**config.mk**
```make
export PLATFORM = asap7
export DESIGN_NAME = tx_sched_chan_reader_flat
export DESIGN_NICKNAME = d
export VERILOG_FILES = /design/src/rtl/tx_sched_chan_reader_if.sv /design/src/rtl/tx_sched_chan_reader.sv /design/src/flat_wrapper.sv
export SDC_FILE = /design/constraint.sdc
export NUM_CORES = 1
export LEC_CHECK = 0
export ABC_AREA = 1
export BUFFER_PORTS_ARGS = -buffer_cell BUFx3_ASAP7_75t_R
export CAP_MARGIN = 15
export CELL_PAD_IN_SITES_DETAIL_PLACEMENT = 2
export CELL_PAD_IN_SITES_GLOBAL_PLACEMENT = 2
export CORE_ASPECT_RATIO = 1.25
export CORE_MARGIN = 1.2
export CORE_UTILIZATION = 33
export CORNER = TC
export DETAILED_ROUTE_END_ITERATION = 10
export GPL_TIMING_DRIVEN = 1
export PLACE_DENSITY = 0.81
export SETUP_SLACK_MARGIN = 15.0
export SYNTH_ARGS = -nofsm -noshare
export SYNTH_HDL_FRONTEND = slang
export SYNTH_SLANG_ARGS = --single-unit
export TNS_END_PERCENT = 10
```
**constraint.sdc**
```tcl
# times in ps, capacitances in fF
create_clock -name tx_clock -period 460 [get_ports tx_clock]
set_input_delay 69 -clock tx_clock [delete_from_list [all_inputs] [get_ports tx_clock]]
set_output_delay 69 -clock tx_clock [all_outputs]
set_load 0.5 [all_outputs]
```
**src/rtl/tx_sched_chan_reader_if.sv**
```systemverilog
// ---------------------------------------------------------------------------
// tx_sched_chan_reader_if
// Bundles the channel-FIFO handshake and the TX-chain sample bus of the
// per-channel TX packet reader.
//   master : the reader (pops FIFO words, drives samples)
//   slave  : FIFO + TX chain side (drives head word / strobe, consumes samples)
// Signals:
//   tx_strobe   TX chain requests the next sample
//   fifodata    show-ahead FIFO head word
//   pkt_waiting a complete packet is present, header at fifodata
//   rdreq       pop of the current fifodata word
//   skip        one-cycle pulse, discard rest of the current packet
//   tx_i/tx_q   MSB-aligned I/Q samples
//   tx_empty    TX chain must output zero
//   underrun    burst open but no packet waiting
// ---------------------------------------------------------------------------
interface tx_sched_chan_reader_if #(
   parameter int SAMPLE_WIDTH = 16
);
   logic                    tx_strobe;
   logic [31:0]             fifodata;
   logic                    pkt_waiting;
   logic                    rdreq;
   logic                    skip;
   logic [SAMPLE_WIDTH-1:0] tx_i;
   logic [SAMPLE_WIDTH-1:0] tx_q;
   logic                    tx_empty;
   logic                    underrun;

   modport master (
      input  tx_strobe, fifodata, pkt_waiting,
      output rdreq, skip, tx_i, tx_q, tx_empty, underrun
   );

   modport slave (
      output tx_strobe, fifodata, pkt_waiting,
      input  rdreq, skip, tx_i, tx_q, tx_empty, underrun
   );
endinterface

```
**src/rtl/tx_sched_chan_reader.sv**
```systemverilog
// ---------------------------------------------------------------------------
// tx_sched_chan_reader
// Per-channel TX packet reader. Pulls framed packets (header, timestamp,
// payload) from a show-ahead FIFO, holds each packet until its timestamp is
// within JITTER ticks ahead of adc_time (wrap-safe), optionally gates on RSSI
// with a timeout, and streams QI16 or packed QI8 samples on tx_strobe.
// Ports:
//   tx_clock, reset   clock, synchronous active-high reset
//   bus (master)      FIFO handshake + TX sample bus (see interface)
//   adc_time          current time
//   samples_format    0=QI16, 1=QI8 packed, others treated as QI16
//   rssi, threshhold  carrier-sense: transmit only when rssi <= threshhold
//   rssi_wait         carrier-sense timeout in cycles, 0 disables it
//   clr_stats         clears late_count (wins over an increment)
//   late_count        saturating count of discarded packets
//   state_dbg         current state encoding
// ---------------------------------------------------------------------------
module tx_sched_chan_reader #(
   parameter int TS_WIDTH     = 32,
   parameter int JITTER       = 5,
   parameter int SAMPLE_WIDTH = 16,
   parameter int STAT_WIDTH   = 16
) (
   input  logic                       tx_clock,
   input  logic                       reset,
   tx_sched_chan_reader_if.master     bus,
   input  logic [TS_WIDTH-1:0]        adc_time,
   input  logic [3:0]                 samples_format,
   input  logic [31:0]                rssi,
   input  logic [31:0]                threshhold,
   input  logic [31:0]                rssi_wait,
   input  logic                       clr_stats,
   output logic [STAT_WIDTH-1:0]      late_count,
   output logic [2:0]                 state_dbg
);

   typedef enum logic [2:0] {
      S_IDLE       = 3'd0,
      S_HEADER     = 3'd1,
      S_TIMESTAMP  = 3'd2,
      S_WAIT       = 3'd3,
      S_WAITSTROBE = 3'd4,
      S_SEND       = 3'd5,
      S_SEND2      = 3'd6
   } state_t;

   localparam logic signed [TS_WIDTH-1:0] JIT = TS_WIDTH'(JITTER);

   // Place an 8/16-bit sample in the MSBs, zero-fill the LSBs.
   function automatic logic [SAMPLE_WIDTH-1:0] align8(input logic [7:0] v);
      align8 = '0;
      align8[SAMPLE_WIDTH-1 -: 8] = v;
   endfunction

   function automatic logic [SAMPLE_WIDTH-1:0] align16(input logic [15:0] v);
      align16 = '0;
      align16[SAMPLE_WIDTH-1 -: 16] = v;
   endfunction

   function automatic logic [STAT_WIDTH-1:0] sat_inc(input logic [STAT_WIDTH-1:0] v);
      sat_inc = (&v) ? v : v + 1'b1;
   endfunction

   // Control state (reset)
   state_t                  state_q, state_d;
   logic                    rdreq_q, rdreq_d;
   logic                    skip_q, skip_d;
   logic                    tx_empty_q, tx_empty_d;
   logic                    underrun_q, underrun_d;
   logic [STAT_WIDTH-1:0]   late_q, late_d;
   logic                    burst_q, burst_d;
   logic                    trash_q, trash_d;
   logic                    rssi_flag_q, rssi_flag_d;
   logic [31:0]             time_wait_q, time_wait_d;
   logic [SAMPLE_WIDTH-1:0] tx_i_q, tx_i_d;
   logic [SAMPLE_WIDTH-1:0] tx_q_q, tx_q_d;

   // Datapath state (no reset; always written before being used)
   logic [TS_WIDTH-1:0]     ts_q, ts_d;
   logic [6:0]              len_q, len_d;
   logic [6:0]              wcnt_q, wcnt_d;
   logic [15:0]             held_q, held_d;

   // Timestamp window evaluation; diff is modular so adc_time wrap is safe.
   logic signed [TS_WIDTH-1:0] diff;
   logic ts_ones, ts_late, ts_in_win, rssi_timeout, rssi_ok;
   logic sob, eob;

   assign diff         = ts_q - adc_time;
   assign ts_ones      = &ts_q;
   assign ts_late      = !ts_ones && (diff[TS_WIDTH-1] || (diff == '0));
   assign ts_in_win    = !diff[TS_WIDTH-1] && (diff != '0) && (diff <= JIT);
   assign rssi_timeout = rssi_flag_q && (rssi_wait != 32'd0) && (time_wait_q >= rssi_wait);
   assign rssi_ok      = !rssi_flag_q || (rssi <= threshhold);
   assign sob          = bus.fifodata[28];
   assign eob          = bus.fifodata[27];

   always_comb begin
      state_d     = state_q;
      rdreq_d     = rdreq_q;
      skip_d      = skip_q;
      tx_empty_d  = tx_empty_q;
      underrun_d  = underrun_q;
      late_d      = late_q;
      burst_d     = burst_q;
      trash_d     = trash_q;
      rssi_flag_d = rssi_flag_q;
      time_wait_d = time_wait_q;
      tx_i_d      = tx_i_q;
      tx_q_d      = tx_q_q;
      ts_d        = ts_q;
      len_d       = len_q;
      wcnt_d      = wcnt_q;
      held_d      = held_q;

      // Outside the sample states a strobe with nothing to send means silence.
      if (bus.tx_strobe && (state_q != S_SEND) && (state_q != S_SEND2))
         tx_empty_d = 1'b1;

      case (state_q)
         S_IDLE: begin
            skip_d      = 1'b0;
            time_wait_d = 32'd0;
            if (bus.pkt_waiting) begin
               state_d    = S_HEADER;
               rdreq_d    = 1'b1;
               underrun_d = 1'b0;
            end else if (burst_q) begin
               underrun_d = 1'b1;
            end
         end

         S_HEADER: begin
            rssi_flag_d = bus.fifodata[26] & sob;
            if (sob || eob)
               burst_d = sob && !eob;
            // A burst whose head was discarded is dropped until the next SOB.
            if (trash_q && !sob) begin
               skip_d  = 1'b1;
               rdreq_d = 1'b0;
               state_d = S_IDLE;
            end else begin
               len_d   = bus.fifodata[8:2];
               wcnt_d  = 7'd0;
               rdreq_d = 1'b1;
               state_d = S_TIMESTAMP;
            end
         end

         S_TIMESTAMP: begin
            ts_d    = bus.fifodata[TS_WIDTH-1:0];
            rdreq_d = 1'b0;
            state_d = S_WAIT;
         end

         S_WAIT: begin
            time_wait_d = time_wait_q + 32'd1;
            if (ts_late || rssi_timeout) begin
               trash_d = 1'b1;
               skip_d  = 1'b1;
               late_d  = sat_inc(late_q);
               state_d = S_IDLE;
            end else if ((ts_in_win || ts_ones) && rssi_ok) begin
               trash_d = 1'b0;
               state_d = S_WAITSTROBE;
            end
         end

         S_WAITSTROBE: begin
            if (wcnt_q == len_q) begin
               skip_d  = 1'b1;
               state_d = S_IDLE;
            end else if (bus.tx_strobe) begin
               rdreq_d = 1'b1;
               state_d = S_SEND;
            end
         end

         S_SEND: begin
            rdreq_d    = 1'b0;
            tx_empty_d = 1'b0;
            wcnt_d     = wcnt_q + 7'd1;
            if (samples_format == 4'd1) begin
               tx_i_d  = align8(bus.fifodata[7:0]);
               tx_q_d  = align8(bus.fifodata[15:8]);
               held_d  = bus.fifodata[31:16];
               state_d = S_SEND2;
            end else begin
               tx_i_d  = align16(bus.fifodata[15:0]);
               tx_q_d  = align16(bus.fifodata[31:16]);
               state_d = S_WAITSTROBE;
            end
         end

         S_SEND2: begin
            if (bus.tx_strobe) begin
               tx_i_d  = align8(held_q[7:0]);
               tx_q_d  = align8(held_q[15:8]);
               state_d = S_WAITSTROBE;
            end
         end

         default: state_d = S_IDLE;
      endcase

      if (clr_stats)
         late_d = '0;
   end

   always_ff @(posedge tx_clock) begin
      if (reset) begin
         state_q     <= S_IDLE;
         rdreq_q     <= 1'b0;
         skip_q      <= 1'b0;
         tx_empty_q  <= 1'b1;
         underrun_q  <= 1'b0;
         late_q      <= '0;
         burst_q     <= 1'b0;
         trash_q     <= 1'b0;
         rssi_flag_q <= 1'b0;
         time_wait_q <= 32'd0;
         tx_i_q      <= '0;
         tx_q_q      <= '0;
      end else begin
         state_q     <= state_d;
         rdreq_q     <= rdreq_d;
         skip_q      <= skip_d;
         tx_empty_q  <= tx_empty_d;
         underrun_q  <= underrun_d;
         late_q      <= late_d;
         burst_q     <= burst_d;
         trash_q     <= trash_d;
         rssi_flag_q <= rssi_flag_d;
         time_wait_q <= time_wait_d;
         tx_i_q      <= tx_i_d;
         tx_q_q      <= tx_q_d;
      end
   end

   always_ff @(posedge tx_clock) begin
      ts_q   <= ts_d;
      len_q  <= len_d;
      wcnt_q <= wcnt_d;
      held_q <= held_d;
   end

   assign bus.rdreq    = rdreq_q;
   assign bus.skip     = skip_q;
   assign bus.tx_i     = tx_i_q;
   assign bus.tx_q     = tx_q_q;
   assign bus.tx_empty = tx_empty_q;
   assign bus.underrun = underrun_q;
   assign late_count   = late_q;
   assign state_dbg    = state_q;

endmodule
```
**src/flat_wrapper.sv**
```systemverilog
// flat-port wrapper written by rule: the top's interface ports become plain ports
module tx_sched_chan_reader_flat 
#(
   parameter int TS_WIDTH     = 32,
   parameter int JITTER       = 5,
   parameter int SAMPLE_WIDTH = 16,
   parameter int STAT_WIDTH   = 16
)
  (tx_clock, reset, adc_time, samples_format, rssi, threshhold, rssi_wait, clr_stats, late_count, state_dbg, bus_tx_strobe, bus_fifodata, bus_pkt_waiting, bus_rdreq, bus_skip, bus_tx_i, bus_tx_q, bus_tx_empty, bus_underrun);
  tx_sched_chan_reader_if #(.SAMPLE_WIDTH(SAMPLE_WIDTH)) bus_i ();
  input  logic tx_clock;
  input  logic reset;
  input  logic [TS_WIDTH-1:0] adc_time;
  input  logic [3:0] samples_format;
  input  logic [31:0] rssi;
  input  logic [31:0] threshhold;
  input  logic [31:0] rssi_wait;
  input  logic clr_stats;
  output logic [STAT_WIDTH-1:0] late_count;
  output logic [2:0] state_dbg;
  input wire logic [$bits(bus_i.tx_strobe)-1:0] bus_tx_strobe;
  input wire logic [$bits(bus_i.fifodata)-1:0] bus_fifodata;
  input wire logic [$bits(bus_i.pkt_waiting)-1:0] bus_pkt_waiting;
  output wire logic [$bits(bus_i.rdreq)-1:0] bus_rdreq;
  output wire logic [$bits(bus_i.skip)-1:0] bus_skip;
  output wire logic [$bits(bus_i.tx_i)-1:0] bus_tx_i;
  output wire logic [$bits(bus_i.tx_q)-1:0] bus_tx_q;
  output wire logic [$bits(bus_i.tx_empty)-1:0] bus_tx_empty;
  output wire logic [$bits(bus_i.underrun)-1:0] bus_underrun;
  assign bus_i.tx_strobe = bus_tx_strobe;
  assign bus_i.fifodata = bus_fifodata;
  assign bus_i.pkt_waiting = bus_pkt_waiting;
  assign bus_rdreq = bus_i.rdreq;
  assign bus_skip = bus_i.skip;
  assign bus_tx_i = bus_i.tx_i;
  assign bus_tx_q = bus_i.tx_q;
  assign bus_tx_empty = bus_i.tx_empty;
  assign bus_underrun = bus_i.underrun;
  tx_sched_chan_reader #(.TS_WIDTH(TS_WIDTH), .JITTER(JITTER), .SAMPLE_WIDTH(SAMPLE_WIDTH), .STAT_WIDTH(STAT_WIDTH)) u_core (.tx_clock(tx_clock), .reset(reset), .bus(bus_i), .adc_time(adc_time), .samples_format(samples_format), .rssi(rssi), .threshhold(threshhold), .rssi_wait(rssi_wait), .clr_stats(clr_stats), .late_count(late_count), .state_dbg(state_dbg));
endmodule
```
==> metrics.cfg, run 1 <==
[sta]
finalClockSkew_ps=8.83
maxSlewHeadroom=0.557
period_minus_slack_ps=487
slew_viol_final=0
fin_crit_sh=1.06
setup_viol=21
grt_setup_unrepaired=true
setup_tns_ps=-480
worst_slew_pin_slew_ps=142
max_freq_mhz=2050
fin_ws_ps=-27.3
hold_violations=0

[route]
wirelength_mm=5.93
wl_m2_mm=2.11
vias=16100
top_layer=M5
drtIter0Drc=201
ant_nets=0
drc=0
drtPass1Iterations=4
avgViaCountPerCell=6.82
dr_wl_m4_microns=404
routedWlPerCell_microns=2.51
wl_m3_mm=3.24

[synth]
syn-instance-count=1766
postSynthAreaPerCell_sq_um=0.112
synth-xor-area-share=0.0911
synth.net_count=1936
synth_cell_types=41
synth_comb_area_leader=simple AND/OR/NAND/NOR gates
synth_adder_area_share=0.00500
yosys.area_share.simple=0.305
yosysSeqAreaShare=0.223
synth_seq_cells=152
ys.warnings.count=1
synth_area_sq_um=198
synth-compound-area-share=0.279

[min_path]
hp-class=input pin to flop

[setup_path]
r2r_slack_ps=-27
max_stage_delay_ps=75
path_cells=XOR2x2, NAND2x2, OAI21x1, NOR2x1, AOI21x1, AOI21x1, XOR2x2, NAND2x2, NOR2x1, NAND2x1, NOR2x2, AOI21x1, OAI21x1, NAND2x2, BUFx6f, OR3x1, AOI21x1
critical_path.most_common_cell=AOI21x1
arrival_ps=549
critPathKind=flop to flop
crit_required_ps=522
cp-start-kind=flop
crit_buf_inv=1
cp_max_fo=8
cp-end-kind=flop
crit_slowest_cell=DFFHQNx2
cp_top_family=simple AND/OR/NAND/NOR gates

[floorplanning]
die_w_microns=24.3
io_pins=224
die_y_microns=29.8
initial_core_util=0.336
core_region_area_sq_um=590
num_rows=100
die_area_sq_um=725

[clock_network]
cts_tree=done
cts_hold_buffers=0
cts_buffers=17
htreeDepth=4
clk_pin_slew_ps=14
root_buffer=BUFx8
cts_sinks=152
clock_path_buffers=2
clkLatencyLatePin_ps=83

[placement]
dpl_cell_area_sq_um=236
gp_congestion=0.601
io_buffers=223
dp_hpwl_mm=5.09
dp.cells=2323

[pwr]
ir_drop_uv=4480
p_leak_nw=228
total_power_mw=2.88
power_density_nw_per_um2=11700

[layout]
fin_nets=2322
instances_no_fill=2365
design_area_sq_um=247
area_delta_synth_final_pct=24.3
n_antenna_cell=0
drive_gt1_frac=0.387

[global_route]
track_usage=0.0973
grt_pass1_wl_mm=8.98
grt_remaining_overflow=0
grt_pass1_vias=16800
grt_start_max_net_pins=46

[outcome]
status=finished with violations
violations=setup timing

[job]
cap_violations=0

[state kept, by name, summed over array words and instances, names as in the netlist]
name	count
u_core.bus.tx_i	16
u_core.bus.rdreq	1
u_core.bus.tx_empty	1
u_core.wcnt_q	7
u_core.rssi_flag_q	1
u_core.burst_q	1
u_core.bus.tx_q	16
u_core.state_dbg	3
u_core.trash_q	1
u_core.ts_q	32
u_core.bus.skip	1
u_core.time_wait_q	32
u_core.held_q	16
u_core.bus.underrun	1
u_core.len_q	7
u_core.late_count	16
[timing repair]
item	4_1_cts	5_1_grt
endpoints found under the setup margin	27	26
setup buffers	6	2
cloned	1	1
pin swaps	7	17
resized for setup	21	13
[synthesized netlist by cell type (all sizes together)]
master	number	area, sq um
AO32	7	0.816
AND4	7	0.714
AO221	2	0.292
DFFHQN	152	44.3
INV	313	13.9
XNOR2	34	5.57
OR3	41	3.59
NAND2	239	22.1
AOI22	7	1.02
MAJ	6	0.787
OAI21	118	13.8
NOR2	190	17.6
AO22	13	1.71
OA21	83	8.47
OR2	10	0.875
AO21	78	6.82
NAND3	18	3.02
OR5	5	0.583
AND2	52	4.61
AND3	54	4.84
AOI21	95	11.1
AOI211	4	0.700
OR4	15	1.53
NOR3	5	0.802
OAI22	13	1.90
FA	1	0.204
AOI221	18	3.67
XOR2	78	12.5
BUF	63	5.42
OA211	43	5.02
AND5	2	0.233
[kinds of logic (layout without fill, tap and decap cells)]
kind of cell    Yosys count  in the layout
simple gates            638            638
flops                   152            152
buf+inv                 376            775
xor+xnor                112            112
fa+ha+maj                 7              7
compound gates          481            481
[layout make-up]
class | instances | area (sq um)
flip-flops and latches | 152 | 44.4
clock buffers | 23 | 6.55
inverters | 313 | 13.9
fillers | 3801 | 344
clock inverters | 9 | 1.31
multi-input cells | 1238 | 136
repair buffers | 430 | 38.6
well taps | 200 | 5.83
[final timing paths]
kind                   startpoint                    to  cells after the start
setup / recovery  u_core.ts_q[11]  u_core.late_count[9]                     17
hold reg to reg   u_core.bus.skip       u_core.bus.skip                      1
setup reg to reg  u_core.ts_q[11]  u_core.late_count[9]                     17
hold / removal    bus_fifodata[0]        u_core.ts_q[0]                      2
[where the power goes]
part	internal (mW)	leakage (nW)	switching [mW]
clock	0.312	11.4	0.191
sequential	0.513	33.9	0.0819
combinational	0.828	182	0.954
total	1.65	228	1.23
[through the flow]
stage          utilization  hold slack, ps  setup slack (ps)
6_report             0.418            11.6             -27.3
5_1_grt              0.418            7.21             -45.0
4_1_cts              0.416            10.2             -24.7
3_5_place_dp         0.400            55.6             -34.9
3_3_place_gp         0.400            53.7             -27.0
2_1_floorplan            -            51.5             -16.5
[metal layers]
metal / track usage / up-vias
M3: 0.226 / 563
M5: 0.0226 / 0
M7: 0 / -
M2: 0.188 / 8942
M1: - / 6494
M6: 0 / 0
M4: 0.0305 / 135
[layout by cell type (no fill, tap or decap), types with 26 or more instances in the layout]
| cell | synthesis | layout |
|---|---|---|
| NAND2x2 | 20 | 28 |
| OAI21x1 | 118 | 118 |
| XNOR2x2 | 26 | 26 |
| AOI21x1 | 95 | 95 |
| INVx1 | 300 | 298 |
| OR3x1 | 41 | 41 |
| DFFHQNx1 | 152 | 145 |
| BUFx3 | 7 | 414 |
| NOR2x1 | 174 | 168 |
| AND2x2 | 51 | 50 |
| XOR2x2 | 78 | 78 |
| AND3x1 | 53 | 50 |
| OA211x2 | 43 | 43 |
| AO21x1 | 78 | 78 |
| NAND2x1 | 219 | 211 |
| OA21x2 | 83 | 83 |
Note: power is estimated with default switching activity, not from simulation.
==> inputs of run 2 (changes only) <==
- CTS_CLUSTER_SIZE: default -> 16
- PLACE_DENSITY: 0.81 -> 0.79
- RECOVER_POWER: default -> 50
==> run 2 against run 1 <==
Non-clock buffer count increased by 11. Die area stayed put. Highest routed layer unchanged. Count of clock-buffer cells in the layout decreased by 2. Sequential share of layout area hardly changed. Final cell count is 0.47% higher. Clock skew is 0.63 ps lower. First-iteration DRC count increased by 1.5%. Fmax shrank 0.62%. Sequential power about the same. Largest cell class unchanged. The run still ends with setup timing unresolved.
==> metrics.cfg, run 2 (synthesis gave the netlist of run 1 again) <==
[outcome]
status=finished with violations  ; unchanged
violations=setup timing  ; unchanged

[global_route]
grt_pass1_wl_mm=8.94  ; was 8.98 mm
grt_pass1_vias=16800  ; about the same
grt_remaining_overflow=0  ; unchanged
track_usage=0.0968  ; was 0.0973
grt_start_max_net_pins=48  ; was 46

[floorplanning]
die_w_microns=24.3  ; unchanged
die_area_sq_um=725  ; unchanged
io_pins=224  ; unchanged
initial_core_util=0.336  ; unchanged
die_y_microns=29.8  ; unchanged
num_rows=100  ; unchanged
core_region_area_sq_um=590  ; unchanged

[sta]
max_freq_mhz=2040  ; was 2050 MHz
maxSlewHeadroom=0.304  ; was 0.557
setup_viol=21  ; unchanged
hold_violations=0  ; unchanged
slew_viol_final=0  ; unchanged
fin_crit_sh=1.07  ; was 1.06
worst_slew_pin_slew_ps=223  ; was 142 ps
period_minus_slack_ps=490  ; was 487 ps
fin_ws_ps=-30.3  ; was -27.3 ps
fin_hold_ws_ps=13.1  ; was 11.6 ps
grt_setup_unrepaired=true  ; unchanged
finalClockSkew_ps=8.20  ; was 8.83 ps

[route]
drtPass1Iterations=4  ; unchanged
routedWlPerCell_microns=2.49  ; was 2.51 microns
ant_nets=0  ; unchanged
dr_wl_m4_microns=437  ; was 404 microns
vias=16200  ; was 16100
wl_m3_mm=3.18  ; was 3.24 mm
wl_m2_mm=2.14  ; was 2.11 mm
drtIter0Drc=204  ; was 201
avgViaCountPerCell=6.80  ; was 6.82
wirelength_mm=5.91  ; was 5.93 mm
drc=0  ; unchanged

[layout]
fin_util=0.418  ; about the same
n_antenna_cell=0  ; unchanged
largestRegisters=u_core.time_wait_q x32, u_core.ts_q x32  ; unchanged
area_delta_synth_final_pct=24.4  ; was 24.3%
drive_gt1_frac=0.388  ; was 0.387
fin_nets=2333  ; was 2322
layout_common_cells=BUFx3, INVx1, NAND2x1  ; unchanged
layout_commonest_cell=BUFx3  ; unchanged

[pwr]
ir_drop_uv=4700  ; was 4480 uV
swShare=0.429  ; was 0.426
power_density_nw_per_um2=11700  ; about the same
p_int_mw=1.64  ; was 1.65 mW
netSwitchingPower_mw=1.24  ; was 1.23 mW
combinationalPowerShare=0.619  ; about the same
seq_power_share=0.206  ; was 0.207
p_leak_nw=225  ; was 228 nW
clockPowerShare=0.175  ; about the same
total_power_mw=2.88  ; about the same

[setup_path]
cp-end-kind=flop  ; unchanged
critPathKind=flop to flop  ; unchanged
r2r-start=u_core.ts_q[11]  ; unchanged
worstSetupEndpoint=u_core.late_count[11]  ; was u_core.late_count[9]
r2r_slack_ps=-30  ; was -27 ps
rr_worst_depth=19  ; was 17
cp-start-kind=flop  ; unchanged
crit_required_ps=520  ; was 522 ps
crit_start=u_core.ts_q[11]  ; unchanged
r2r-end=u_core.late_count[11]  ; was u_core.late_count[9]
cp_max_fo=8  ; unchanged
arrival_ps=550  ; was 549 ps

[placement]
gp_congestion=0.599  ; was 0.601
io_buffers=223  ; unchanged
dp_hpwl_mm=5.02  ; was 5.09 mm

[clock_network]
cts_hold_buffers=0  ; unchanged
clkLatencyLatePin_ps=81  ; was 83 ps
cts_tree=done  ; unchanged
clk_pin_slew_ps=15  ; was 14 ps
cts_buffers=17  ; unchanged
cts_sinks=152  ; unchanged
root_buffer=BUFx8  ; unchanged
htreeDepth=4  ; unchanged
clock_path_buffers=2  ; unchanged

[min_path]
hp-class=input pin to flop  ; unchanged

[job]
cap_violations=0  ; unchanged

[run 2: cell types whose count changed in the layout (fill, tap and decap cells not counted), sizes merged]
| cell | change |
|---|---|
| BUF | +9 |
| CKINVDC | +1 |
| INV | +1 |
[run 2: per-stage QoR]
step           worst slack, ps  instances  instance area, sq um  setup TNS (ps)
6_report                 -30.3       2376                   247            -543
5_1_grt                  -45.9       2376                   247            -873
4_1_cts                  -24.3       2374                   247            -424
3_5_place_dp             -35.9       2329                   237            -673
3_3_place_gp             -30.2       2329                   237            -540
2_1_floorplan            -16.5       1766                   198            -229
[run 2: routing by layer]
layer | share of wire | GRT usage | vias to the layer above
M1 | - | - | 6514
M2 | 0.36 | 0.191 | 8978
M3 | 0.54 | 0.222 | 528
M4 | 0.074 | 0.0327 | 137
M5 | 0.026 | 0.0197 | 0
M6 | 0 | 0 | 0
M7 | 0 | 0 | -
[run 2: cell type report]
type	instances	area, sq um
Clock buffer	21	6.27
Clock inverter	11	1.84
Fill cell	3912	344
Inverter	313	13.8
Multi-Input combinational cell	1238	136
Sequential cell	152	44.5
Tap cell	200	5.83
Timing Repair Buffer	441	38.7
[run 2: what timing repair did]
item / CTS / global route
endpoints found under the setup margin: 28 / 29
gates cloned: 1 / 0
resized for setup: 27 / 8
pin swaps: 17 / 5
setup buffers: 12 / 2
[run 2: worst max-delay path, stage by stage, from the launching register on]
cell and delay, ps:
DFFHQNx2 76, XNOR2x2 43, NOR2x1 25, NAND2x1 25, NOR2x1 24, AND2x4 25
NAND2x2 15, INVx2 10, OAI21x1 18, NAND2x1 13, NAND2x1 18, NOR2x1 17
NAND2x1 18, NOR2x2 14, AOI21x1 19, OAI21x1 21, NAND2x2 28, BUFx6f 27
OAI21x1 12, AOI21x1 14
[run 2: how the worst min path moves through the flow]
| stage | from | to | slack (ps) | depth (start not counted) |
|---|---|---|---|---|
| final | bus_fifodata[5] | u_core.ts_q[5] | 13 | 2 |
| after global placement | u_core.bus.skip | u_core.bus.skip | 54 | 1 |
| after CTS | bus_fifodata[0] | u_core.ts_q[0] | 10 | 2 |
| after detailed placement | u_core.bus.skip | u_core.bus.skip | 53 | 1 |
| after floorplan | u_core.bus.skip | u_core.bus.skip | 51 | 1 |
| after global routing | bus_fifodata[0] | u_core.ts_q[0] | 8 | 2 |
[run 2: power groups by stage]
| stage | combinational [mW] | clock [mW] | sequential, mW |
|---|---|---|---|
| finish | 1.79 | 0.504 | 0.593 |
| global route | 1.86 | 0.521 | 0.598 |
| CTS | 1.78 | 0.508 | 0.593 |
| global placement | 1.71 | 0 | 0.603 |
| floorplan | 1.29 | 0 | 0.574 |
| detailed placement | 1.73 | 0 | 0.605 |
==> inputs of run 3 (changes only) <==
- RECOVER_POWER: 50 -> 25
==> run 3 against run 2 <==
The run still ends with setup timing unresolved. Utilization about the same. Via count down 0.15%. Combinational power about the same. Register-to-register slack about the same. Final cell count unchanged. Clock power about the same. Critical path depth unchanged. Clock skew up 0.069 ps.
==> metrics.cfg, run 3 (synthesis gave the netlist of run 1 again) <==
[setup_path]
critPathKind=flop to flop  ; unchanged
crit_slowest_cell=DFFHQNx2  ; unchanged
crit_required_ps=520  ; about the same
cp_max_fo=8  ; unchanged
cp_top_family=simple AND/OR/NAND/NOR gates  ; unchanged
max_stage_delay_ps=76  ; about the same
critical_path.most_common_cell=NAND2x1  ; unchanged
path_cells=XNOR2x2, NOR2x1, NAND2x1, NOR2x1, AND2x4, NAND2x2, INVx2, OAI21x1, NAND2x1, NAND2x1, NOR2x1, NAND2x1, NOR2x2, AOI21x1, OAI21x1, NAND2x2, BUFx6f, OAI21x1, AOI21x1  ; unchanged
arrival_ps=549  ; was 550 ps
cp-end-kind=flop  ; unchanged
cp-start-kind=flop  ; unchanged
crit_buf_inv=2  ; unchanged

[pwr]
power_density_nw_per_um2=11700  ; about the same
ir_drop_uv=4650  ; was 4700 uV
total_power_mw=2.88  ; about the same
p_leak_nw=226  ; was 225 nW

[floorplanning]
die_area_sq_um=725  ; unchanged
core_region_area_sq_um=590  ; unchanged
die_w_microns=24.3  ; unchanged
initial_core_util=0.336  ; unchanged
io_pins=224  ; unchanged
die_y_microns=29.8  ; unchanged
num_rows=100  ; unchanged

[sta]
slew_viol_final=0  ; unchanged
grt_setup_unrepaired=true  ; unchanged
fin_hold_ws_ps=13.2  ; was 13.1 ps
maxSlewHeadroom=0.550  ; was 0.304
hold_violations=0  ; unchanged
max_freq_mhz=2050  ; was 2040 MHz
finalClockSkew_ps=8.27  ; was 8.20 ps
fin_crit_sh=1.06  ; was 1.07
fin_ws_ps=-29.0  ; was -30.3 ps
period_minus_slack_ps=489  ; was 490 ps
setup_viol=21  ; unchanged
worst_slew_pin_slew_ps=144  ; was 223 ps

[route]
drc=0  ; unchanged
routedWlPerCell_microns=2.49  ; about the same
drtIter0Drc=205  ; was 204
wirelength_mm=5.91  ; about the same
drtPass1Iterations=4  ; unchanged
vias=16100  ; was 16200
ant_nets=0  ; unchanged
avgViaCountPerCell=6.79  ; was 6.80

[global_route]
grt_pass1_wl_mm=8.94  ; unchanged
track_usage=0.0968  ; unchanged
grt_remaining_overflow=0  ; unchanged
grt_pass1_vias=16800  ; unchanged
grt_start_max_net_pins=48  ; unchanged

[clock_network]
cts_buffers=17  ; unchanged
root_buffer=BUFx8  ; unchanged
cts_sinks=152  ; unchanged
cts_tree=done  ; unchanged
clock_path_buffers=2  ; unchanged
clk_pin_slew_ps=15  ; about the same
htreeDepth=4  ; unchanged
clkLatencyLatePin_ps=81  ; about the same
cts_hold_buffers=0  ; unchanged

[layout]
instances_no_fill=2376  ; unchanged
fin_nets=2333  ; unchanged
fin_util=0.418  ; about the same
area_delta_synth_final_pct=24.6  ; was 24.4%
drive_gt1_frac=0.388  ; unchanged
largestRegisters=u_core.time_wait_q x32, u_core.ts_q x32  ; unchanged
layout_common_cells=BUFx3, INVx1, NAND2x1  ; unchanged
seqCellArea_sq_um=44.5  ; unchanged
layout_commonest_cell=BUFx3  ; unchanged
fillCellCount=3911  ; was 3912
n_antenna_cell=0  ; unchanged
multi_input_area_sq_um=136  ; unchanged

[outcome]
status=finished with violations  ; unchanged
violations=setup timing  ; unchanged

[placement]
io_buffers=223  ; unchanged
dp.cells=2329  ; unchanged
place_ws_ps=-35.9  ; unchanged
gp_congestion=0.599  ; unchanged
dp_hpwl_mm=5.02  ; unchanged

[min_path]
hp-class=input pin to flop  ; unchanged

[job]
cap_violations=0  ; unchanged

-- run 3: cell count changes in the layout (fill, tap and decap cells not counted) --
cell	previous run	this run
BUFx2	51	38
BUFx6f	14	15
BUFx3	376	388
-- run 3: final timing paths --
check | start | endpoint | slack, ps | depth (start not counted)
worst min-delay path | bus_fifodata[5] | u_core.ts_q[5] | 13 | 2
worst min register to register | u_core.bus.skip | u_core.bus.skip | 54 | 1
worst max-delay path | u_core.ts_q[11] | u_core.late_count[11] | -29 | 19
worst max register to register | u_core.ts_q[11] | u_core.late_count[11] | -29 | 19
-- run 3: worst reg2reg max path: stages, from the launching register on --
cell	delay, ps
DFFHQNx2	76
XNOR2x2	45
NOR2x1	25
NAND2x1	25
NOR2x1	25
AND2x4	25
NAND2x2	15
INVx2	10
OAI21x1	19
NAND2x1	13
NAND2x1	17
NOR2x1	17
NAND2x1	18
NOR2x2	14
AOI21x1	19
OAI21x1	21
NAND2x2	29
BUFx6f	28
OAI21x1	12
AOI21x1	14
-- run 3: report_power, final --
part           internal, mW  switching [mW]
Sequential            0.513          0.0802
Clock                 0.305           0.198
Combinational         0.827           0.958
Total                  1.65            1.24
-- run 3: final cells by class --
class / instances / share of cell area
tap: 200 / 0.0236
timing repair buffer: 441 / 0.157
clock inverter: 11 / 0.00743
sequential: 152 / 0.180
inverter: 313 / 0.0559
multi-input combinational: 1238 / 0.550
clock buffer: 21 / 0.0254
-- run 3: per-layer routing --
| metal | wire length, microns | part of all wire | track usage |
|---|---|---|---|
| M6 | 0 | 0 | 0 |
| M2 | 2140 | 0.36 | 0.191 |
| M7 | 0 | 0 | 0 |
| M3 | 3180 | 0.54 | 0.222 |
| M4 | 432 | 0.073 | 0.0327 |
| M5 | 154 | 0.026 | 0.0197 |
-- run 3: metrics by stage --
stage	TNS (ps)	area (sq um)
after floorplan	-229	198
after global placement	-540	237
after detailed placement	-673	237
after CTS	-424	247
after global routing	-874	247
final	-517	247
-- run 3: timing repair --
action                                 4_1_cts  5_1_grt
gates cloned                                 1        0
resized for setup                           27        8
setup endpoints to repair                   28       29
setup buffers                               12        2
endpoints found under the hold margin        0        0
pin swaps                                   17        5
